The PDK used here is IHP SG13G2 with a modified .lib file: the timing, capacitance and power values were changed, while the .lef, .gds and wire RC files are unchanged. All results below are for the modified .lib, and differ from what the original PDK gives.

--- config.mk ---
export PLATFORM = ihp-sg13g2
export DESIGN_NAME = fft_framer
export DESIGN_NICKNAME = d
export VERILOG_FILES = /design/src/rtl/fmcw_pkg.sv /design/src/rtl/sync_fifo.sv /design/src/rtl/fft_framer.sv
export SDC_FILE = /design/constraint.sdc
export NUM_CORES = 1
export LEC_CHECK = 0
export CAP_MARGIN = 25
export CORE_ASPECT_RATIO = 1.4
export CORE_UTILIZATION = 52
export CTS_CLUSTER_DIAMETER = 60
export DETAILED_ROUTE_END_ITERATION = 10
export DONT_BUFFER_PORTS = 1
export HOLD_SLACK_MARGIN = 0.03
export LIB_FILES = /design/modified/sg13g2_stdcell_typ_1p20V_25C.lib
export PLACE_DENSITY_LB_ADDON = 0.15
export SETUP_SLACK_MARGIN = 0.15
export SLEW_MARGIN = 20
export SYNTH_ARGS = -nofsm -noshare
export SYNTH_HDL_FRONTEND = slang
export SYNTH_SLANG_ARGS = --single-unit
export TNS_END_PERCENT = 20
--- constraint.sdc ---
create_clock -name clk_i -period 2.4 [get_ports clk_i]
set_input_delay 0.12 -clock clk_i [delete_from_list [all_inputs] [get_ports clk_i]]
set_output_delay 0.12 -clock clk_i [all_outputs]
set_load 0.02 [all_outputs]
--- src/rtl/fmcw_pkg.sv ---
// Shared encodings for the FFT output framer: FIFO entry kinds, word tags and sync word.
package fmcw_pkg;

    // Kind field carried with every FIFO entry
    localparam logic [1:0] KIND_MID   = 2'b00;
    localparam logic [1:0] KIND_FIRST = 2'b01;
    localparam logic [1:0] KIND_LAST  = 2'b10;
    localparam logic [1:0] KIND_ABORT = 2'b11;

    // Top nibble of every emitted word
    localparam logic [3:0] TAG_HDR  = 4'hA;
    localparam logic [3:0] TAG_DATA = 4'h5;
    localparam logic [3:0] TAG_TRL  = 4'hC;

    localparam logic [31:0] SYNC_WORD = 32'h5A5AA5A5;

    typedef logic [63:0] word_t;

    typedef enum logic [1:0] {
        C_IDLE,
        C_ACTIVE,
        C_DROP
    } cap_state_t;

    typedef enum logic [1:0] {
        O_IDLE,
        O_DATA,
        O_TRL
    } out_state_t;

    function automatic word_t make_header(input logic [15:0] frame_num,
                                          input logic [31:0] sync);
        return {TAG_HDR, 12'h000, frame_num, sync};
    endfunction

    function automatic word_t make_trailer(input logic [10:0] count, input logic err,
                                           input logic [15:0] frame_num,
                                           input logic [31:0] sync);
        return {TAG_TRL, count, err, frame_num, sync};
    endfunction

endpackage

--- src/rtl/sync_fifo.sv ---
// Single-clock first-word-fall-through FIFO with occupancy count.
module sync_fifo #(
    parameter int unsigned WIDTH = 62,
    parameter int unsigned DEPTH = 16
) (
    input  logic                   clk_i,
    input  logic                   rst_i,
    input  logic                   push,
    input  logic [WIDTH-1:0]       push_data,
    input  logic                   pop,
    output logic [WIDTH-1:0]       head,
    output logic [$clog2(DEPTH):0] count,
    output logic                   empty
);
    localparam int unsigned AW = $clog2(DEPTH);

    logic [WIDTH-1:0] mem [DEPTH];
    logic [AW-1:0]    wr_ptr;
    logic [AW-1:0]    rd_ptr;
    logic             full;
    logic             do_push;
    logic             do_pop;

    assign empty   = (count == '0);
    assign full    = (count == (AW + 1)'(DEPTH));
    assign do_push = push && !full;
    assign do_pop  = pop && !empty;
    assign head    = mem[rd_ptr];

    // Storage write; contents need no reset because count gates visibility
    always_ff @(posedge clk_i) begin
        if (do_push) begin
            mem[wr_ptr] <= push_data;
        end
    end

    // Pointer and occupancy tracking
    always_ff @(posedge clk_i) begin
        if (rst_i) begin
            wr_ptr <= '0;
            rd_ptr <= '0;
            count  <= '0;
        end else begin
            if (do_push) begin
                wr_ptr <= wr_ptr + 1'b1;
            end
            if (do_pop) begin
                rd_ptr <= rd_ptr + 1'b1;
            end
            case ({do_push, do_pop})
                2'b10:   count <= count + 1'b1;
                2'b01:   count <= count - 1'b1;
                default: ;
            endcase
        end
    end

endmodule

--- src/rtl/fft_framer.sv ---
// Frames the unstallable FFT output into header/data/trailer 64-bit words for the ft245 port.
module fft_framer #(
    parameter int unsigned  FFT_N      = 1024,
    parameter int unsigned  N_WIDTH    = $clog2(FFT_N),
    parameter int unsigned  DATA_WIDTH = 25,
    parameter int unsigned  FIFO_DEPTH = 16,
    parameter logic [31:0]  SYNC_WORD  = fmcw_pkg::SYNC_WORD
) (
    input  logic                  clk_i,
    input  logic                  rst_i,
    input  logic                  fft_valid_i,
    input  logic [N_WIDTH-1:0]    fft_ctr_i,
    input  logic [DATA_WIDTH-1:0] fft_re_i,
    input  logic [DATA_WIDTH-1:0] fft_im_i,
    input  logic                  fifo_full_i,
    output logic                  wren_o,
    output logic [63:0]           wrdata_o,
    output logic [15:0]           frame_num_o,
    output logic                  overflow_o,
    output logic [15:0]           drop_cnt_o
);
    import fmcw_pkg::*;

    localparam int unsigned ENTRY_W = 2 + N_WIDTH + 2 * DATA_WIDTH;
    localparam int unsigned CNT_W   = $clog2(FIFO_DEPTH) + 1;
    localparam logic [N_WIDTH-1:0] LAST_CTR = N_WIDTH'(FFT_N - 1);

    // FIFO interface
    logic                  push;
    logic [1:0]            push_kind;
    logic [ENTRY_W-1:0]    push_data;
    logic                  pop;
    logic [ENTRY_W-1:0]    fifo_head;
    logic [CNT_W-1:0]      fifo_count;
    logic                  fifo_empty;

    logic [1:0]            head_kind;
    logic [N_WIDTH-1:0]    head_ctr;
    logic [DATA_WIDTH-1:0] head_re;
    logic [DATA_WIDTH-1:0] head_im;

    // Capture side
    cap_state_t            cap_state;
    cap_state_t            cap_next;
    logic                  abort_evt;
    logic                  sample_room;
    logic                  abort_room;
    logic                  is_first_ctr;
    logic                  is_last_ctr;

    // Output side
    out_state_t            out_state;
    logic                  out_valid;
    word_t                 out_word;
    logic [10:0]           word_cnt;
    logic                  take;
    word_t                 data_word;

    assign push_data = {push_kind, fft_ctr_i, fft_re_i, fft_im_i};
    assign {head_kind, head_ctr, head_re, head_im} = fifo_head;

    sync_fifo #(
        .WIDTH (ENTRY_W),
        .DEPTH (FIFO_DEPTH)
    ) u_fifo (
        .clk_i     (clk_i),
        .rst_i     (rst_i),
        .push      (push),
        .push_data (push_data),
        .pop       (pop),
        .head      (fifo_head),
        .count     (fifo_count),
        .empty     (fifo_empty)
    );

    // One slot is kept back so an abort marker always fits behind a blocked sample
    assign sample_room  = (fifo_count < CNT_W'(FIFO_DEPTH - 1));
    assign abort_room   = (fifo_count < CNT_W'(FIFO_DEPTH));
    assign is_first_ctr = (fft_ctr_i == '0);
    assign is_last_ctr  = (fft_ctr_i == LAST_CTR);

    // Capture decode: what to push this cycle and where the capture FSM goes next
    always_comb begin
        push      = 1'b0;
        push_kind = KIND_MID;
        abort_evt = 1'b0;
        cap_next  = cap_state;
        case (cap_state)
            C_IDLE: begin
                if (fft_valid_i && is_first_ctr) begin
                    if (sample_room) begin
                        push      = 1'b1;
                        push_kind = KIND_FIRST;
                        cap_next  = C_ACTIVE;
                    end else begin
                        // No room even to start: the frame is lost before it begins
                        abort_evt = 1'b1;
                        cap_next  = C_DROP;
                    end
                end
            end
            C_ACTIVE: begin
                if (fft_valid_i) begin
                    if (is_first_ctr || !sample_room) begin
                        abort_evt = 1'b1;
                        cap_next  = C_DROP;
                    end else begin
                        push = 1'b1;
                        if (is_last_ctr) begin
                            push_kind = KIND_LAST;
                            cap_next  = C_IDLE;
                        end
                    end
                end
            end
            C_DROP: begin
                if (fft_valid_i && is_last_ctr) begin
                    cap_next = C_IDLE;
                end
            end
            default: cap_next = C_IDLE;
        endcase
        if (abort_evt) begin
            push      = abort_room;
            push_kind = KIND_ABORT;
        end
    end

    // Capture FSM state and abort bookkeeping
    always_ff @(posedge clk_i) begin
        if (rst_i) begin
            cap_state  <= C_IDLE;
            overflow_o <= 1'b0;
            drop_cnt_o <= '0;
        end else begin
            cap_state <= cap_next;
            if (abort_evt) begin
                overflow_o <= 1'b1;
                if (drop_cnt_o != 16'hFFFF) begin
                    drop_cnt_o <= drop_cnt_o + 16'd1;
                end
            end
        end
    end

    // The register reloads whenever it is empty or being drained this cycle
    assign wren_o    = out_valid && !fifo_full_i;
    assign take      = !out_valid || wren_o;
    assign wrdata_o  = out_word;
    assign data_word = {TAG_DATA, head_ctr, head_re, head_im};

    // Pop decode: header load leaves the first sample in place for the data phase
    always_comb begin
        pop = 1'b0;
        if (take && !fifo_empty) begin
            case (out_state)
                O_IDLE:  pop = (head_kind != KIND_FIRST);
                O_DATA:  pop = 1'b1;
                default: pop = 1'b0;
            endcase
        end
    end

    // Output FSM and output word register
    always_ff @(posedge clk_i) begin
        if (rst_i) begin
            out_state   <= O_IDLE;
            out_valid   <= 1'b0;
            out_word    <= '0;
            word_cnt    <= '0;
            frame_num_o <= '0;
        end else begin
            if (wren_o) begin
                out_valid <= 1'b0;
            end
            if (take) begin
                case (out_state)
                    O_IDLE: begin
                        if (!fifo_empty && head_kind == KIND_FIRST) begin
                            out_word  <= make_header(frame_num_o, SYNC_WORD);
                            out_valid <= 1'b1;
                            word_cnt  <= '0;
                            out_state <= O_DATA;
                        end
                    end
                    O_DATA: begin
                        if (!fifo_empty) begin
                            out_valid <= 1'b1;
                            if (head_kind == KIND_ABORT) begin
                                out_word    <= make_trailer(word_cnt, 1'b1, frame_num_o,
                                                            SYNC_WORD);
                                frame_num_o <= frame_num_o + 16'd1;
                                out_state   <= O_IDLE;
                            end else begin
                                out_word <= data_word;
                                word_cnt <= word_cnt + 11'd1;
                                if (head_kind == KIND_LAST) begin
                                    out_state <= O_TRL;
                                end
                            end
                        end
                    end
                    O_TRL: begin
                        out_word    <= make_trailer(word_cnt, 1'b0, frame_num_o, SYNC_WORD);
                        out_valid   <= 1'b1;
                        frame_num_o <= frame_num_o + 16'd1;
                        out_state   <= O_IDLE;
                    end
                    default: out_state <= O_IDLE;
                endcase
            end
        end
    end

endmodule
--- ihp-sg13g2_excerpts/config.mk ---
# Some lines of ihp-sg13g2/config.mk
# The design's config.mk overrides what is set with ?=.
export DONT_USE_CELLS += \
sg13g2_lgcp_1 \
sg13g2_sighold \
sg13g2_slgcp_1 \
sg13g2_dfrbp_2
export MIN_ROUTING_LAYER    ?= Metal2
export MAX_ROUTING_LAYER    ?= Metal5
--- ihp-sg13g2_excerpts/tech.lef ---
# Some lines of ihp-sg13g2/lef/sg13g2_tech.lef
LAYER Metal1
  TYPE ROUTING ;
  DIRECTION HORIZONTAL ;
  PITCH 0.42 ;
  WIDTH 0.16 ;
END Metal1
LAYER Metal2
  TYPE ROUTING ;
  DIRECTION VERTICAL ;
  PITCH 0.48 ;
  WIDTH 0.20 ;
END Metal2
LAYER Metal3
  TYPE ROUTING ;
  DIRECTION HORIZONTAL ;
  PITCH 0.42 ;
  WIDTH 0.20 ;
END Metal3
LAYER Metal4
  TYPE ROUTING ;
  DIRECTION VERTICAL ;
  PITCH 0.48 ;
  WIDTH 0.20 ;
END Metal4
LAYER Metal5
  TYPE ROUTING ;
  DIRECTION HORIZONTAL ;
  PITCH 0.42 ;
  WIDTH 0.20 ;
END Metal5
# Some lines of ihp-sg13g2/lef/sg13g2_stdcell.lef
SITE CoreSite
  CLASS CORE ;
  SIZE 0.48 BY 3.78 ;
END CoreSite
--- ihp-sg13g2_excerpts/setRC.tcl ---
# Some lines of ihp-sg13g2/setRC.tcl
# kohm/um and pF/um, for estimates until the routed wires are extracted.
set_layer_rc -layer Metal2 -resistance 2.53519E-03 -capacitance 1.69121E-04
set_layer_rc -layer Metal3 -resistance 1.54329E-03 -capacitance 1.82832E-04
set_layer_rc -layer Metal4 -resistance 6.31424E-04 -capacitance 1.66454E-04
set_layer_rc -layer Metal5 -resistance 6.84051E-04 -capacitance 8.57431E-05
set_wire_rc -signal -resistance 2.07259E-03 -capacitance 1.73072E-04
set_wire_rc -clock -resistance 2.48603E-03 -capacitance 1.44812E-04
--- ihp-sg13g2_excerpts/modified/cells.lib ---
/* modified .lib (not the original values) */
/* Excerpt of the modified library that the flow read. Cells: for some kinds of gate, the type with
   the most instances after synthesis of the first run. Some cells of the worst setup path after
   layout of the first run are included. Some of that path's arcs have their delay table, with only
   the index points near the path's slews and loads. Where several tables fit an arc's edges, the
   slowest sets its delay; tables that set no delay on this path are left out. The other tables are
   samples, cut to their first index points. Other cells, attributes and tables are omitted. */
/* /design/modified/sg13g2_stdcell_typ_1p20V_25C.lib (modified) */
library (sg13g2_stdcell_typ_1p20V_25C) {
  delay_model : table_lookup;
  capacitive_load_unit (1,pf);
  leakage_power_unit : "1pW";
  time_unit : "1ns";
  voltage_unit : "1V";
  nom_voltage : 1.2;
  power_lut_template (POWER_7x7ds1) {
    variable_1 : input_transition_time;
    variable_2 : total_output_net_capacitance;
  }
  lu_table_template (TIMING_DELAY_7x7ds1) {
    variable_1 : input_net_transition;
    variable_2 : total_output_net_capacitance;
  }
  power_lut_template (passive_POWER_7x1ds1) {
    variable_1 : input_transition_time;
  }
  cell (sg13g2_a21oi_1) {
    area : 9.072;
    cell_leakage_power : 174.005;
    pin (Y) {
      direction : "output";
      function : "!((A1*A2)+B1)";
    }
    pin (A1) {
      direction : "input";
      capacitance : 0.00244128;
    }
    pin (A2) {
      direction : "input";
      capacitance : 0.00247009;
    }
    pin (B1) {
      direction : "input";
      capacitance : 0.00233141;
    }
  }
  cell (sg13g2_a22oi_1) {
    area : 10.8486;
    pin (Y) {
      direction : "output";
      function : "!((A1*A2)+(B1*B2))";
      timing () {
        related_pin : "B1";
        timing_sense : negative_unate;
        timing_type : combinational;
        when : "(A1 * !A2)";
        cell_rise (TIMING_DELAY_7x7ds1) {
          index_1 ("0.0186, 0.0966");
          index_2 ("0.001, 0.0234, 0.039");
          values ( \
            "0.0581524, 0.193071, 0.285076", \
            "0.0893455, 0.229732, 0.322021" \
          );
        }
      }
    }
    pin (A1) {
      direction : "input";
      capacitance : 0.00251392;
    }
    pin (A2) {
      direction : "input";
      capacitance : 0.00250751;
    }
    pin (B1) {
      direction : "input";
      capacitance : 0.00246067;
    }
    pin (B2) {
      direction : "input";
      capacitance : 0.00244247;
    }
  }
  cell (sg13g2_and2_1) {
    area : 9.072;
    cell_leakage_power : 370.171;
    pin (X) {
      direction : "output";
      function : "(A*B)";
      timing () {
        related_pin : "A";
        timing_sense : positive_unate;
        timing_type : combinational;
        cell_rise (TIMING_DELAY_7x7ds1) {
          index_1 ("0.0186, 0.0966");
          index_2 ("0.001, 0.0234");
          values ( \
            "0.052375, 0.106715", \
            "0.0778049, 0.132914" \
          );
        }
      }
    }
    pin (A) {
      direction : "input";
      capacitance : 0.00241543;
    }
    pin (B) {
      direction : "input";
      capacitance : 0.00240931;
    }
  }
  cell (sg13g2_buf_1) {
    area : 7.2576;
    cell_leakage_power : 182.023;
    pin (X) {
      direction : "output";
      function : "A";
      timing () {
        related_pin : "A";
        timing_sense : positive_unate;
        timing_type : combinational;
        cell_rise (TIMING_DELAY_7x7ds1) {
          index_1 ("0.0966, 0.174, 0.3294");
          index_2 ("0.039, 0.0648, 0.108, 0.18");
          values ( \
            "0.171659, 0.235574, 0.342671, 0.520807", \
            "0.190765, 0.254788, 0.361742, 0.540147", \
            "0.219106, 0.282839, 0.389668, 0.5679" \
          );
        }
      }
      internal_power () {
        related_pin : "A";
        rise_power (POWER_7x7ds1) {
          index_1 ("0.0186, 0.0966");
          index_2 ("0.001, 0.0234");
          values ( \
            "0.00582871, 0.00624691", \
            "0.00555191, 0.00589469" \
          );
        }
      }
    }
    pin (A) {
      direction : "input";
      capacitance : 0.00183335;
    }
  }
  cell (sg13g2_dfrbpq_1) {
    area : 48.9888;
    cell_leakage_power : 801.51;
    pin (Q) {
      direction : "output";
      function : "IQ";
      timing () {
        related_pin : "CLK";
        timing_sense : non_unate;
        timing_type : rising_edge;
        cell_rise (TIMING_DELAY_7x7ds1) {
          index_1 ("0.0186, 0.0966");
          index_2 ("0.0234, 0.039");
          values ( \
            "0.265867, 0.317846", \
            "0.311642, 0.363761" \
          );
        }
      }
    }
    pin (CLK) {
      direction : "input";
      capacitance : 0.00293586;
      internal_power () {
        rise_power (passive_POWER_7x1ds1) {
          index_1 ("0.0186, 0.0966, 0.174");
          values ( \
            "0.0165702, 0.0159907, 0.0160303" \
          );
        }
      }
    }
    pin (D) {
      direction : "input";
      capacitance : 0.0015048;
    }
    pin (RESET_B) {
      direction : "input";
      capacitance : 0.00539186;
    }
    ff (IQ,IQN) {
      clear : "RESET_B'";
      clocked_on : "CLK";
      next_state : "D";
    }
  }
  cell (sg13g2_inv_1) {
    area : 5.4432;
    cell_leakage_power : 114.666;
    pin (Y) {
      direction : "output";
      function : "!(A)";
      timing () {
        related_pin : "A";
        timing_sense : negative_unate;
        timing_type : combinational;
        cell_rise (TIMING_DELAY_7x7ds1) {
          index_1 ("0.0186, 0.0966");
          index_2 ("0.001, 0.0234");
          values ( \
            "0.0176856, 0.0730113", \
            "0.0342567, 0.109546" \
          );
        }
      }
    }
    pin (A) {
      direction : "input";
      capacitance : 0.00321154;
    }
  }
  cell (sg13g2_mux2_1) {
    area : 18.144;
    cell_leakage_power : 694.676;
    pin (X) {
      direction : "output";
      function : "(!S*A0)+(S*A1)";
      internal_power () {
        related_pin : "S";
        rise_power (POWER_7x7ds1) {
          index_1 ("0.0186, 0.0966");
          index_2 ("0.001, 0.0234, 0.039");
          values ( \
            "0.00880447, 0.00917365, 0.00920032", \
            "0.00871587, 0.00906633, 0.00912298" \
          );
        }
      }
    }
    pin (A0) {
      direction : "input";
      capacitance : 0.00241908;
    }
    pin (A1) {
      direction : "input";
      capacitance : 0.00250961;
    }
    pin (S) {
      direction : "input";
      capacitance : 0.00439377;
    }
  }
  cell (sg13g2_mux4_1) {
    area : 38.1024;
    pin (X) {
      direction : "output";
      function : "(A0*(!S0*!S1))+(A1*(S0*!S1))+(A2*(!S0*S1))+(A3*(S0*S1))";
      timing () {
        related_pin : "A2";
        timing_sense : positive_unate;
        timing_type : combinational;
        cell_fall (TIMING_DELAY_7x7ds1) {
          index_1 ("0.0186, 0.0966, 0.174");
          index_2 ("0.001, 0.0234");
          values ( \
            "0.186872, 0.276026", \
            "0.222012, 0.311178", \
            "0.249851, 0.339241" \
          );
        }
      }
      timing () {
        related_pin : "S0";
        timing_sense : negative_unate;
        timing_type : combinational;
        when : "(A2 * !A3 * S1)";
        cell_fall (TIMING_DELAY_7x7ds1) {
          index_1 ("0.174, 0.3294, 0.6408");
          index_2 ("0.001, 0.0234, 0.039");
          values ( \
            "0.285654, 0.37444, 0.418326", \
            "0.326533, 0.415109, 0.458817", \
            "0.387606, 0.476477, 0.520039" \
          );
        }
      }
    }
    pin (A0) {
      direction : "input";
      capacitance : 0.00242069;
    }
    pin (A1) {
      direction : "input";
      capacitance : 0.00240097;
    }
    pin (A2) {
      direction : "input";
      capacitance : 0.00241951;
    }
    pin (A3) {
      direction : "input";
      capacitance : 0.00247324;
    }
    pin (S0) {
      direction : "input";
      capacitance : 0.00717644;
    }
    pin (S1) {
      direction : "input";
      capacitance : 0.0043657;
    }
  }
  cell (sg13g2_nand2_1) {
    area : 7.2576;
    cell_leakage_power : 153.554;
    pin (Y) {
      direction : "output";
      function : "!(A*B)";
      timing () {
        related_pin : "B";
        timing_sense : negative_unate;
        timing_type : combinational;
        cell_fall (TIMING_DELAY_7x7ds1) {
          index_1 ("0.0186, 0.0966, 0.174, 0.3294");
          index_2 ("0.001, 0.0234, 0.039");
          values ( \
            "0.030503, 0.111512, 0.166917", \
            "0.0519341, 0.143602, 0.199689", \
            "0.0643549, 0.170832, 0.229682", \
            "0.0803298, 0.2154, 0.281614" \
          );
        }
      }
    }
    pin (A) {
      direction : "input";
      capacitance : 0.00346312;
    }
    pin (B) {
      direction : "input";
      capacitance : 0.00357374;
    }
  }
  cell (sg13g2_nor2_1) {
    area : 7.2576;
    cell_leakage_power : 208.138;
    pin (Y) {
      direction : "output";
      function : "!(A+B)";
      timing () {
        related_pin : "A";
        timing_sense : negative_unate;
        timing_type : combinational;
        cell_rise (TIMING_DELAY_7x7ds1) {
          index_1 ("0.0186, 0.0966");
          index_2 ("0.001, 0.0234");
          values ( \
            "0.0524349, 0.216146", \
            "0.0820133, 0.25505" \
          );
        }
      }
    }
    pin (A) {
      direction : "input";
      capacitance : 0.00301027;
    }
    pin (B) {
      direction : "input";
      capacitance : 0.00288987;
    }
  }
  cell (sg13g2_o21ai_1) {
    area : 9.072;
    cell_leakage_power : 224.153;
    pin (Y) {
      direction : "output";
      function : "!((A1+A2)*B1)";
      timing () {
        related_pin : "A1";
        timing_sense : negative_unate;
        timing_type : combinational;
        cell_rise (TIMING_DELAY_7x7ds1) {
          index_1 ("0.0186, 0.0966, 0.174");
          index_2 ("0.001, 0.0234");
          values ( \
            "0.051468, 0.172193", \
            "0.0734182, 0.197145", \
            "0.0876907, 0.218499" \
          );
        }
      }
    }
    pin (A1) {
      direction : "input";
      capacitance : 0.00360756;
    }
    pin (A2) {
      direction : "input";
      capacitance : 0.00357444;
    }
    pin (B1) {
      direction : "input";
      capacitance : 0.0034343;
    }
  }
  cell (sg13g2_or4_1) {
    area : 14.5152;
    cell_leakage_power : 249.459;
    pin (X) {
      direction : "output";
      function : "(A+B+C+D)";
      timing () {
        related_pin : "A";
        timing_sense : positive_unate;
        timing_type : combinational;
        cell_rise (TIMING_DELAY_7x7ds1) {
          index_1 ("0.0186, 0.0966");
          index_2 ("0.001, 0.0234");
          values ( \
            "0.0493115, 0.100149", \
            "0.0807599, 0.131486" \
          );
        }
      }
    }
    pin (A) {
      direction : "input";
      capacitance : 0.00302778;
    }
    pin (B) {
      direction : "input";
      capacitance : 0.00292167;
    }
    pin (C) {
      direction : "input";
      capacitance : 0.00288334;
    }
    pin (D) {
      direction : "input";
      capacitance : 0.00278728;
    }
  }
  cell (sg13g2_tiehi) {
    area : 7.2576;
    cell_leakage_power : 162.585;
    pin (L_HI) {
      direction : "output";
      function : "1";
    }
  }
  cell (sg13g2_xor2_1) {
    area : 14.5152;
    cell_leakage_power : 323.43;
    pin (X) {
      direction : "output";
      function : "(A^B)";
      timing () {
        related_pin : "A";
        timing_sense : non_unate;
        timing_type : combinational;
        cell_rise (TIMING_DELAY_7x7ds1) {
          index_1 ("0.0186, 0.0966");
          index_2 ("0.001, 0.0234, 0.039");
          values ( \
            "0.0751695, 0.244054, 0.359722", \
            "0.111795, 0.286422, 0.402467" \
          );
        }
      }
    }
    pin (A) {
      direction : "input";
      capacitance : 0.00563036;
    }
    pin (B) {
      direction : "input";
      capacitance : 0.0050329;
    }
  }
}
# results with the modified .lib
=== Yosys cells after proc, flatten, opt, wreduce, memory -nomap -nowiden ===
Memory sizes are Yosys's and may differ from the RTL's. A register that Yosys moved wholly into a read port is not among the register bits.
Index checks and enable logic that the tools add are counted.

* Add/subtract/negate cells: 7
* Multipliers: 0
* Divide/modulo/power cells: 0
* $lt $le $gt $ge: 2
* Equal/unequal tests: 22
* Shift operators: 0
* Mux-type cells: 53
* Bitwise logic cells: 0
* Reductions and logical operators: 28

{| class="wikitable"
|+ Operator list
! kind !! number
|-
| $mux 64 || 3
|-
| $pmux 64 s3 || 1
|-
| $mux 11 || 3
|-
| $add 16x1->16 const B || 2
|-
| $mux 16 || 2
|-
| $pmux 16 s2 || 1
|-
| $mux 2 || 14
|-
| $pmux 11 s2 || 1
|-
| $mux 1 || 18
|-
| $ne 16x16->1 const B || 1
|-
| $reduce_and 4->1 || 4
|-
| $ne 2x2->1 const B || 7
|-
| $add 11x1->11 const B || 1
|-
| $eq 10x10->1 const B || 1
|-
| $eq 2x2->1 const B || 5
|-
| $logic_not 10->1 || 1
|-
| $pmux 5 s2 || 1
|-
| $add 4x1->4 const B || 2
|-
| $eq 2x1->1 const B || 4
|-
| $mux 4 || 2
|-
| $pmux 2 s2 || 2
|-
| $logic_and 1x1->1 || 7
|-
| $ne 3x3->1 const B || 2
|-
| $pmux 1 s2 || 3
|-
| 16 further kinds || 24
|}

* Bits in registers: 126
* Latch bits: 0
* RAM bits: 992
* Memory bits (read-only): 0
* Output and inout port bits: 98
* Logic and storage cells: 124
* Memories kept: 1

{| class="wikitable"
|+ Memories
! name !! words !! width !! read ports !! clocked after memory_dff !! wr ports !! line !! source
|-
| u_fifo.mem || 16 || 62 || 1 || 1 || 1 || sync_fifo.sv:17 || <nowiki>logic [WIDTH-1:0] mem [DEPTH];</nowiki>
|}

=== Logic depth before layout (Yosys ltp) ===
Gate-level depths: netlist of the first run.

* Depth after elaboration: 10
* Mapped depth: 14
* Gate-level depth less buffers: 7

=== Hierarchy ===
A second synthesis of the first run with hierarchy kept.

* Cells, all modules: 3564
* Area, all modules: 95719.0 µm²

{| class="wikitable"
|+ Modules (own cells, without submodules)
! module !! times used !! cells each !! area an instance (µm²) !! seq. area each (µm²)
|-
| sync_fifo || 1 || 2884 || 84640.7 || 49429.7
|-
| fft_framer || 1 || 680 || 11078.3 || 5535.7
|}

=== Worst setup path before layout of the first run ===
OpenSTA, ideal clock, no wires.

* Path kind: register -> register
* Start: reg (tool-made name)
* End: reg out_word[49], in the netlist wrdata_o[49]
* Library setup time: 143 ps
* Data arrival time: 1529 ps
* Data required time: 2257 ps
* Setup slack: 727 ps
* Stages on the path, launching flop included: 9
* Period minus slack after synthesis: 1673 ps
* Cells stage by stage: dfrbpq_1 -> buf_4 -> buf_2 -> buf_2 -> buf_1 -> mux4_1 -> mux4_1 -> a22oi_1 -> nand2_1

{| class="wikitable"
|+ RTL lines
! item !! line !! source
|-
| end signal, assigned || fft_framer.sv:180 || <nowiki>out_word <= make_header(frame_num_o, SYNC_WORD);</nowiki>
|-
| end signal, assigned || fft_framer.sv:190 || <nowiki>out_word <= make_trailer(word_cnt, 1'b1, frame_num_o,</nowiki>
|-
| end signal, assigned || fft_framer.sv:195 || <nowiki>out_word <= data_word;</nowiki>
|-
| end, declared || fft_framer.sv:54 || <nowiki>word_t out_word;</nowiki>
|}

=== Use of the excerpt's cells after synthesis of the first run ===
{| class="wikitable"
|+ Cells by type
! cell type !! number !! area (µm²)
|-
| dfrbpq_1 || 1122 || 54965.4
|-
| mux2_1 || 996 || 18071.4
|-
| mux4_1 || 306 || 11659.3
|-
| buf_1 || 254 || 1843.4
|-
| nand2_1 || 97 || 704.0
|-
| nor2_1 || 88 || 638.7
|-
| o21ai_1 || 45 || 408.2
|-
| a21oi_1 || 39 || 353.8
|-
| xor2_1 || 30 || 435.5
|-
| and2_1 || 18 || 163.3
|-
| inv_1 || 16 || 87.1
|-
| a22oi_1 || 14 || 151.9
|-
| or4_1 || 2 || 29.0
|-
| tiehi || 1 || 7.3
|-
| other types (22) || 424 || 4982.3
|-
| total || 3452 || 94500.7
|}

=== Worst setup path after layout of the first run, arc by arc ===
With extracted wires. A load is pins plus wire; the timer also models wire resistance, so a delay can differ from the table's value at that load.

* Path kind: register -> register
* Launch clock arrival: 0.3388 ns

{| class="wikitable"
|+ Arc by arc
! cell type !! timing arc !! edge in and out !! input wire delay (ns) !! input transition (ns) !! fanout !! output load (pF) !! cell delay (ns)
|-
| dfrbpq_1 || CLK to Q || rise to rise || 0.0000 || 0.0213 || 6 || 0.0324 || 0.2972
|-
| buf_1 || A to X || rise to rise || 0.0007 || 0.1643 || 7 || 0.0426 || 0.1969
|-
| buf_1 || A to X || rise to rise || 0.0008 || 0.1593 || 7 || 0.0767 || 0.2788
|-
| buf_1 || A to X || rise to rise || 0.0034 || 0.2809 || 6 || 0.0451 || 0.2250
|-
| buf_1 || A to X || rise to rise || 0.0009 || 0.1687 || 5 || 0.0510 || 0.2189
|-
| mux4_1 || S0 to X || rise to fall || 0.0008 || 0.1893 || 1 || 0.0055 || 0.3077
|-
| mux4_1 || A2 to X || fall to fall || 0.0001 || 0.0516 || 1 || 0.0156 || 0.2596
|-
| a22oi_1 || B1 to Y || fall to rise || 0.0005 || 0.0886 || 1 || 0.0118 || 0.1534
|-
| nand2_1 || B to Y || rise to fall || 0.0002 || 0.1406 || 1 || 0.0065 || 0.0835
|}

* Data arrival time: 2.3672 ns
* Data required time: 2.5954 ns
* Setup slack: 0.2282 ns

# results with the modified .lib
==> results.txt, run 1 <==
status: finished, violations left
failing checks: fanout limit
Worst EP required: 2.60 ns
Metal4 GRT Util: 0.172%
max-fanout violation count: 3
Final Wtd Congestion: 0.473
crit path launch type: register
P_leak: 12,900 nW
vias in the first global route: 32,100
post-route worst setup slack: 0.228 ns
largest net degree at the start of global routing: 115
DR pass1 iterations: 5
Most Crowded Layer GR: Metal2
Mean Syn Cell Area: 27.4 µm²
Synth area leader: dfrbpq_1
minimum clock period: 2.17 ns
Max-slew headroom: 70.3%
total die area: 213,000 µm²
Max Root-Sink Buffers: 4
simple-gate share of the synthesized area: 4.15%
clk_skew: 0.0128 ns
vias: 30,200
Worst Path Arrival: 2.37 ns
max frequency: 460 MHz
pwr dens: 539 nW/µm²
io pins: 162
fill cell total of the finished layout: 8,192
core footprint: 181,000 µm²
placed inst area: 101,000 µm²
global-route track usage on Metal3: 16.9%
CP endpoint: wrdata_o[56]
number of tapcells: 0
Tot GR Track Use: 10.8%
cell-internal power: 0.0539 W
chip height: 539 µm
CP Class: reg2reg
clock power share: 30.4%
Final Hold Fails: 0
Final Cell Area: 114,000 µm²
Most used DFF post-synth: dfrbpq_1
top post-synthesis cells by area: dfrbpq_1, mux2_1, mux4_1
reported net switching power: 0.00732 W
share of layout cells above drive strength 1: 6.63%
DR iter-0 viols: 1,453
CTS H-tree lvls: 5
Remaining DRCs: 0
Vias/cell: 6.07
sequential fraction of the synthesis area: 58.2%
worst skew pair latency: 0.35 ns
gr ovfl total: 0
reg2reg path depth: 8
CTS tree: done
Post-Synthesis Cells: 3,452
initial antenna violation count: 6
die width: 395 µm
pre-CTS setup slack: -0.131 ns
count leader, synth: dfrbpq_1
Layout area overhead: 20.3%
complex-gate fraction of the synthesized area: 1.05%
nature of the critical path endpoint: register
Yosys reg bits: 1,122
clk sink count: 1,122
CTS root buf: buf_16
worst hold-check path type: in2reg
Ys Warns: 1
starting density of the core: 52.2%
# port buffers: 0
Slew @ Worst Pin: 0.745 ns
wire per inst: 37.1 µm
Pwr Total: 0.0612 W
final period utilization: 90.5%
max cap viols: 0
CP max FO: 7
Rows: 133
# nets final: 5,017
global-route wire length before repair: 262 mm
Cell variety after synth: 36
Net Sw Frac: 11.9%
final wirelength: 185 mm
Synth Cell Area: 94,500 µm²
VDD IR-drop max: 7830 µV
TNS Setup: 0 ns
final setup vio count: 0
sequential share of power: 62.6%
register area: 55,000 µm²
RSZ-0062 raised after global routing: yes
CTS clk-pin slew, worst paths: 0.02 ns
Comb power frac: 6.9%
CTS buffer count: 192
fraction of synthesized cell area in xor and xnor cells: 0.630%
r2r endpoint: wrdata_o[56]
share of the synthesized area in the top cell type: 58.2%
largest family of logic cells by synthesized area: multiplexers
detailed placer's ending HPWL: 130 mm
GRT Metal2 Usage: 27.0%
commonest cells in the netlist: dfrbpq_1, mux2_1, mux4_1
Final Max Tran Viols: 0
Reg2Reg Setup Slack: 0.23 ns
Hold WS: 0.0666 ns
area of the multi-input gates: 35,200 µm²
post-synthesis mux area share: 31.5%
antenna-violating nets left: 0
==> cell usage in the layout (no fill, tap or decap), drive strengths merged <==
| cell type | count |
|---|---|
| nor2 | 91 |
| or4 | 2 |
| nand3b | 23 |
| and3 | 6 |
| a21oi | 39 |
| dlygate4sd3 | 101 |
| nand4 | 24 |
| mux2 | 996 |
| or2 | 1 |
| nand3 | 35 |
| a221oi | 3 |
| nor4 | 3 |
| inv | 20 |
| a21o | 3 |
| antennanp | 5 |
| buf | 729 |
| o21ai | 45 |
| nand2 | 100 |
| xor2 | 30 |
| nand2b | 13 |
| and2 | 18 |
| nor2b | 42 |
| and4 | 10 |
| mux4 | 306 |
| nor3 | 69 |
| a22oi | 14 |
| xnor2 | 11 |
| dfrbpq | 1122 |
| or3 | 2 |
| tiehi | 1122 |
==> final cells by class <==
class | count | share of cell area, %
Tie cell | 1122 | 7.17
Clock buffer | 217 | 8.41
Timing Repair Buffer | 613 | 4.92
Sequential cell | 1122 | 48.4
Antenna cell | 5 | 0.0239
Inverter | 16 | 0.0766
Multi-Input combinational cell | 1886 | 31.0
Clock inverter | 4 | 0.0255
==> cell families (layout without fill, tap and decap cells) <==
group / after synthesis / after routing
DFF: 1122 / 1122
and+or+nand+nor: 439 / 439
buffers and inverters: 443 / 850
muxes: 1302 / 1302
xor gates and xnor gates: 41 / 41
AOI/OAI and AO/OA: 104 / 104
other: 1 / 1127
==> layer usage <==
layer / wire, µm / share of wire, % / vias up
Metal5: 24 / 0.013 / -
Metal2: 103000 / 56 / 14200
Metal3: 78800 / 43 / 341
Metal4: 2780 / 1.5 / 4
Metal1: - / - / 15700
==> how the worst min path moves through the flow <==
stage                                  start                  to  slack (ns)  cells past startpoint
after floorplan           u_fifo.mem[12][61]  u_fifo.mem[12][61]        0.29                      2
after global placement                 rst_i        wrdata_o[48]        0.26                      1
after detailed placement               rst_i        wrdata_o[48]        0.26                      1
after CTS                              rst_i        wrdata_o[48]       -0.18                      1
after global routing                   rst_i         word_cnt[4]        0.05                      3
final                                  rst_i         word_cnt[4]        0.07                      3
==> critical path: stages, from the launching register on <==
cell	delay [ns]
dfrbpq_1	0.30
buf_1	0.20
buf_1	0.28
buf_1	0.22
buf_1	0.22
mux4_1	0.31
mux4_1	0.26
a22oi_1	0.15
nand2_1	0.08
==> flip-flops by register name, summed over array words and instances (netlist names), named ones only <==
register       cells
cap_state          2
out_state          2
u_fifo.count       5
u_fifo.mem       992
out_valid          1
frame_num_o       16
wrdata_o          64
overflow_o         1
u_fifo.rd_ptr      4
u_fifo.wr_ptr      4
word_cnt          11
drop_cnt_o        16
==> power by group through the flow <==
| stage | clock, W | sequential, W | combinational [W] |
|---|---|---|---|
| detailed placement | 0 | 0.0386 | 0.00389 |
| finish | 0.0186 | 0.0384 | 0.00425 |
| CTS | 0.0187 | 0.0384 | 0.00412 |
| floorplan | 0 | 0.0386 | 0.00349 |
| global placement | 0 | 0.0386 | 0.00389 |
| global route | 0.0194 | 0.0384 | 0.00446 |
==> per-stage QoR <==
stage	std cells	utilization (%)
finish	4985	62.8
global placement	4520	56.0
floorplan	4573	-
global route	4985	62.8
CTS	4843	62.2
detailed placement	4520	56.0
==> what timing repair did <==
item                                   in CTS  in global routing
setup endpoints to repair                  23                117
endpoints found under the hold margin    1048                 34
pin swaps                                   2                  1
hold buffers                               97                  5
gates resized for setup                     0                 18
setup buffers                               5                  3
cloned                                      0                  0
Note: power is estimated with default switching activity, not from simulation.
==> inputs of run 2 (changes only) <==
Settings changed: ABC_AREA set to 1.
# results with the modified .lib
==> results.txt, run 2 <==
Final Cell Area: 118,000 µm² (+3.8%)
Tot GR Track Use: 12.1% (+1.3 points)
placed cell count: 7,642 (+69%)
crit path launch type: register
initial antenna violation count: 1 (-5)
status: finished, violations left
number of tapcells: 0 (unchanged)
slowest stage delay, CP: 0.26 ns (-0.05 ns)
Max Root-Sink Buffers: 4 (unchanged)
Final Hold Fails: 0 (unchanged)
sequential fraction of the synthesis area: 55.6% (-2.5 points)
share of layout cells above drive strength 1: 4.62% (-2.0 points)
CP max-delay cell: dfrbpq_1
Slew @ Worst Pin: 0.337 ns (-0.408 ns)
count leader, synth: o21ai_1
Worst EP required: 2.59 ns (about the same)
vias: 46,400 (+53%)
post-route worst setup slack: 0.226 ns (-0.00236 ns)
VDD IR-drop max: 15,900 µV (+100%)
antenna-violating nets left: 0 (unchanged)
Mean Syn Cell Area: 15.9 µm² (-42%)
Yosys reg bits: 1,122 (unchanged)
Post-Synthesis Cells: 6,225 (+80%)
most frequent cells in the layout: o21ai_1, nand2_1, tiehi
fin util: 62.4% (-0.36 points)
commonest cells in the netlist: o21ai_1, nand2_1, dfrbpq_1
RSZ-0062 raised after global routing: yes
nature of the critical path endpoint: register
gr ovfl total: 0 (unchanged)
placed inst area: 107,000 µm² (+5.7%)
most common cell after layout, fill and taps aside: o21ai_1
DR iter-0 viols: 2,983 (+110%)
max frequency: 460 MHz (-0.11%)
largest net degree at the start of global routing: 67 (-42%)
Pwr Total: 0.0638 W (+4.2%)
CP max FO: 7 (unchanged)
Vias/cell: 5.84 (-3.7%)
worst hold-check path type: in2reg
failing checks: fanout limit
chip height: 551 µm (+2.1%)
minimum clock period: 2.17 ns (+0.00236 ns)
CTS buffer count: 192 (unchanged)
Most used DFF post-synth: dfrbpq_1
# nets final: 7,978 (+59%)
# port buffers: 0 (unchanged)
detailed placer's ending HPWL: 159 mm (+23%)
total die area: 222,000 µm² (+4.2%)
CTS clk-pin slew, worst paths: 0.02 ns (about the same)
Final Wtd Congestion: 0.488 (+3.1%)
DR pass1 iterations: 5 (unchanged)
Ys Warns: 1 (unchanged)
Cell variety after synth: 32 (-11%)
CTS tree: done
critical path's most frequent cell: nand2_1
Remaining DRCs: 0 (unchanged)
clk_skew: 0.0157 ns (+0.00292 ns)
Final Max Tran Viols: 0 (unchanged)
P_leak: 12,600 nW (-1.9%)
Biggest register: u_fifo.mem
final wirelength: 213 mm (+15%)
CP Cell Sequence: buf_1 > buf_1 > nand2_1 > nand3_1 > nand3_1 > nand2_1 > nand2_1 > nand2_1 > nand3_1 > nand3_1 > nand2_1 > inv_1 > nand2_2 > buf_2 > buf_2 > buf_2 > a21o_1 > a21oi_1
max cap viols: 0 (unchanged)
top post-synthesis cells by area: dfrbpq_1, o21ai_1, nand2_1
starting density of the core: 52.3% (+0.061 points)
CP Class: reg2reg
vias in the first global route: 45,100 (+40%)
share of the synthesized area in the top cell type: 55.6% (-2.5 points)
Max-slew headroom: 86.6% (+16 points)
Worst Path Arrival: 2.36 ns (about the same)
Synth Cell Area: 98,800 µm² (+4.6%)
CTS root buf: buf_16
max reg flops: 992 (unchanged)
final setup vio count: 0 (unchanged)
Synth area leader: dfrbpq_1
pwr dens: 541 nW/µm² (+0.32%)
clk sink count: 1,122 (unchanged)
core footprint: 189,000 µm² (+4.4%)
final period utilization: 90.6% (+0.098 points)
Rows: 136 (+2.3%)
io pins: 162 (unchanged)
diode count: 0 (-5)
wire per inst: 26.8 µm (-28%)
pre-CTS setup slack: -0.00258 ns (+0.128 ns)
worst skew pair latency: 0.36 ns (about the same)
final non-filler cell total: 7,939 (+59%)
CTS H-tree lvls: 5 (unchanged)
max-fanout violation count: 2 (-1)
die width: 403 µm (+2.1%)
global-route wire length before repair: 321 mm (+23%)
Layout area overhead: 19.4%
==> run 2: cell count changes after synthesis, sizes merged, moves of 64 or more <==
cell,previous run,this run
nand2,100,1169
o21ai,45,1615
buf,427,554
nand2b,13,181
inv,16,585
mux2,996,39
nor3,69,5
mux4,306,0
a21oi,39,321
nand3,35,507
==> run 2: power by group <==
group | switching (W) | total, W | internal, W
logic | 0.00397 | 0.00576 | 0.00179
registers | 0.000354 | 0.0393 | 0.0389
clock network | 0.00571 | 0.0188 | 0.0130
==> run 2: routing by layer <==
layer / track usage, % / routed length [µm] / up-vias
Metal1: - / - / 23700
Metal4: 0.265 / 8260 / 11
Metal2: 30.6 / 113000 / 21400
Metal5: 0 / 62 / -
Metal3: 18.8 / 91600 / 1212
==> run 2: cells by family (layout without fill, tap and decap cells) <==
logic type | count (synthesis) | count (layout) | synth area share, %
buffers and inverters | 1139 | 1732 | 9.52
multiplexers | 39 | 39 | 0.716
XOR/XNOR | 7 | 7 | 0.103
flip-flops | 1122 | 1122 | 55.6
other | 1 | 1122 | 0.00734
AND/OR/NAND/NOR | 1936 | 1936 | 15.7
AO/OA/AOI/OAI | 1981 | 1981 | 18.4
==> run 2: final timing paths <==
path         cells past startpoint         startpoint           endpoint  slack [ns]
min reg2reg                      2  u_fifo.mem[14][4]  u_fifo.mem[14][4]        0.31
max reg2reg                     18           register       wrdata_o[16]        0.23
min                              4              rst_i        word_cnt[2]        0.08
max                             18           register       wrdata_o[16]        0.23
==> run 2: repair_timing <==
item | 4_1_cts | 5_1_grt
setup endpoints to repair | 23 | 189
gates cloned | 0 | 0
endpoints found under the hold margin | 412 | 58
pin swaps | 1 | 2
hold buffers | 68 | 2
resized for setup | 3 | 23
setup buffers | 2 | 6
==> run 2: through the flow <==
step,TNS [ns],hold slack (ns)
2_1_floorplan,0,0.258
3_3_place_gp,0,0.241
3_5_place_dp,-0.00258,0.243
4_1_cts,0,-0.156
5_1_grt,0,0.0679
6_report,0,0.0826
==> run 2: area by class of cell <==
type	instances	area, µm²
fill	9686	71000
sequential	1122	55000
multi-input combinational	3963	34500
clock buffer	217	9600
tie	1122	8140
timing repair buffer	928	7600
inverter	585	3230
clock inverter	2	14.5
==> run 2: critical path, delay by kind of cell (launching register included) <==
family,cells,cell delay [ns]
buffers and inverters,6,0.83
AND/OR/NAND/NOR,10,0.70
flip-flops,1,0.26
AO/OA/AOI/OAI,2,0.22
==> inputs of run 3 (changes only) <==
Settings changed: MAX_ROUTING_LAYER set to Metal4.
# results with the modified .lib
==> results.txt, run 3 (synthesis results as in run 2) <==
status: finished, violations left
failing checks: fanout limit
clk sink count: 1,122 (unchanged)
final period utilization: 90.0% (-0.56 points)
worst skew pair latency: 0.36 ns (about the same)
placed inst area: 107,000 µm² (unchanged)
pwr dens: 541 nW/µm² (about the same)
io pins: 162 (unchanged)
nature of the critical path endpoint: register
detailed placer's ending HPWL: 159 mm (unchanged)
Vias/cell: 5.83 (-0.26%)
Final Max Tran Viols: 0 (unchanged)
CP endpoint: frame_num_o[4]
placed cell count: 7,642 (unchanged)
final wirelength: 213 mm (about the same)
gr ovfl total: 0 (unchanged)
clk_skew: 0.0165 ns (+0.000796 ns)
pre-CTS setup slack: -0.00258 ns (unchanged)
Remaining DRCs: 0 (unchanged)
CTS tree: done
max reg flops: 992 (unchanged)
DR pass1 iterations: 5 (unchanged)
number of tapcells: 0 (unchanged)
initial antenna violation count: 1 (unchanged)
chip height: 551 µm (unchanged)
reg2reg path depth: 17 (-1)
worst hold-check path type: in2reg
final setup vio count: 0 (unchanged)
Reg2Reg Setup Slack: 0.24 ns (about the same)
minimum clock period: 2.16 ns (-0.0134 ns)
most common cell after layout, fill and taps aside: o21ai_1
starting density of the core: 52.3% (unchanged)
Final Cell Area: 118,000 µm² (unchanged)
Min-Delay Startpoint: rst_i
Worst Path Arrival: 2.36 ns (about the same)
wire per inst: 26.8 µm (about the same)
r2r endpoint: frame_num_o[4]
max cap viols: 0 (unchanged)
VDD IR-drop max: 15,700 µV (-0.69%)
Slew @ Worst Pin: 0.332 ns (-0.00419 ns)
Tot GR Track Use: 16.7% (+4.6 points)
CTS H-tree lvls: 5 (unchanged)
largest net degree at the start of global routing: 67 (unchanged)
DR iter-0 viols: 2,953 (-1.0%)
CP max FO: 7 (unchanged)
Max-slew headroom: 86.7% (+0.17 points)
max-fanout violation count: 2 (unchanged)
P_leak: 12,600 nW (unchanged)
Rows: 136 (unchanged)
Pwr Total: 0.0638 W (about the same)
Layout area overhead: 19.4% (unchanged)
final non-filler cell total: 7,939 (unchanged)
CTS buffer count: 192 (unchanged)
vias in the first global route: 45,400 (+0.75%)
most frequent cells in the layout: o21ai_1, nand2_1, tiehi
max frequency: 463 MHz (+0.62%)
# nets final: 7,978 (unchanged)
RSZ-0062 raised after global routing: yes
CTS clk-pin slew, worst paths: 0.02 ns (about the same)
total die area: 222,000 µm² (unchanged)
global-route wire length before repair: 322 mm (+0.25%)
vias: 46,300 (-0.26%)
Worst EP required: 2.60 ns (about the same)
Max Root-Sink Buffers: 4 (unchanged)
CTS root buf: buf_16
antenna-violating nets left: 0 (unchanged)
Biggest register: u_fifo.mem
share of layout cells above drive strength 1: 4.62% (unchanged)
# port buffers: 0 (unchanged)
Final Hold Fails: 0 (unchanged)
crit path launch type: register
die width: 403 µm (unchanged)
CP Class: reg2reg
core footprint: 189,000 µm² (unchanged)
post-route worst setup slack: 0.239 ns (+0.0134 ns)
diode count: 0 (unchanged)
fin util: 62.4% (unchanged)
Final Wtd Congestion: 0.602 (+23%)
[run 3: cell counts in the layout (fill, tap and decap cells not counted)]
No cell type changed its count.
[run 3: per-stage QoR]
stage | TNS [ns] | hold WS, ns
final | 0 | 0.0799
after global routing | 0 | 0.0702
after CTS | 0 | -0.156
after detailed placement | -0.00258 | 0.243
after global placement | 0 | 0.241
after floorplan | 0 | 0.258
[run 3: where the power goes]
part | switching, W | total [W] | internal, W
Combinational | 0.00397 | 0.00576 | 0.00179
Sequential | 0.000357 | 0.0393 | 0.0389
Clock | 0.00569 | 0.0188 | 0.0130
[run 3: critical path: stages (launching register included)]
cell and delay (ns):
dfrbpq_1 0.26, buf_1 0.17, buf_1 0.17, nand2_1 0.07, nand3_1 0.04, nand3_1 0.06, nand2_1 0.05, nand2_1 0.05
nand2_1 0.11, nand2b_1 0.10, nand2b_1 0.11, nand2_1 0.06, inv_1 0.09, nor2_1 0.10, buf_1 0.17, buf_1 0.18
nand3_1 0.12, a21oi_1 0.11
[run 3: per-layer routing]
metal | GRT usage, % | part of all wire (%) | vias up | routed length [µm]
Metal5 | - | 0 | - | 0
Metal4 | 0.271 | 3.8 | 0 | 8160
Metal3 | 18.8 | 43 | 1195 | 91500
Metal2 | 30.6 | 53 | 21300 | 113000
Metal1 | - | - | 23700 | -
[run 3: area by class of cell]
cell class	instances	area, µm²
Timing Repair Buffer	928	7600
Tie cell	1122	8140
Sequential cell	1122	55000
Clock inverter	2	14.5
Fill cell	9686	71000
Clock buffer	217	9600
Inverter	585	3230
Multi-Input combinational cell	3963	34500
[run 3: what timing repair did]
| action | CTS | global route |
|---|---|---|
| setup endpoints to repair | 23 | 174 |
| gates cloned | 0 | 0 |
| gates resized for setup | 3 | 23 |
| hold endpoints to repair | 412 | 58 |
| pin swaps | 1 | 2 |
| hold buffers | 68 | 2 |
| setup buffers | 2 | 6 |
[run 3: worst min path at each step]
stage	slack, ns	to	depth (start not counted)
after floorplan	0.26	u_fifo.mem[11][55]	2
after global placement	0.24	u_fifo.mem[11][30]	2
after detailed placement	0.24	u_fifo.mem[11][30]	2
after CTS	-0.16	wrdata_o[4]	1
after global routing	0.07	word_cnt[4]	4
final	0.08	word_cnt[3]	4
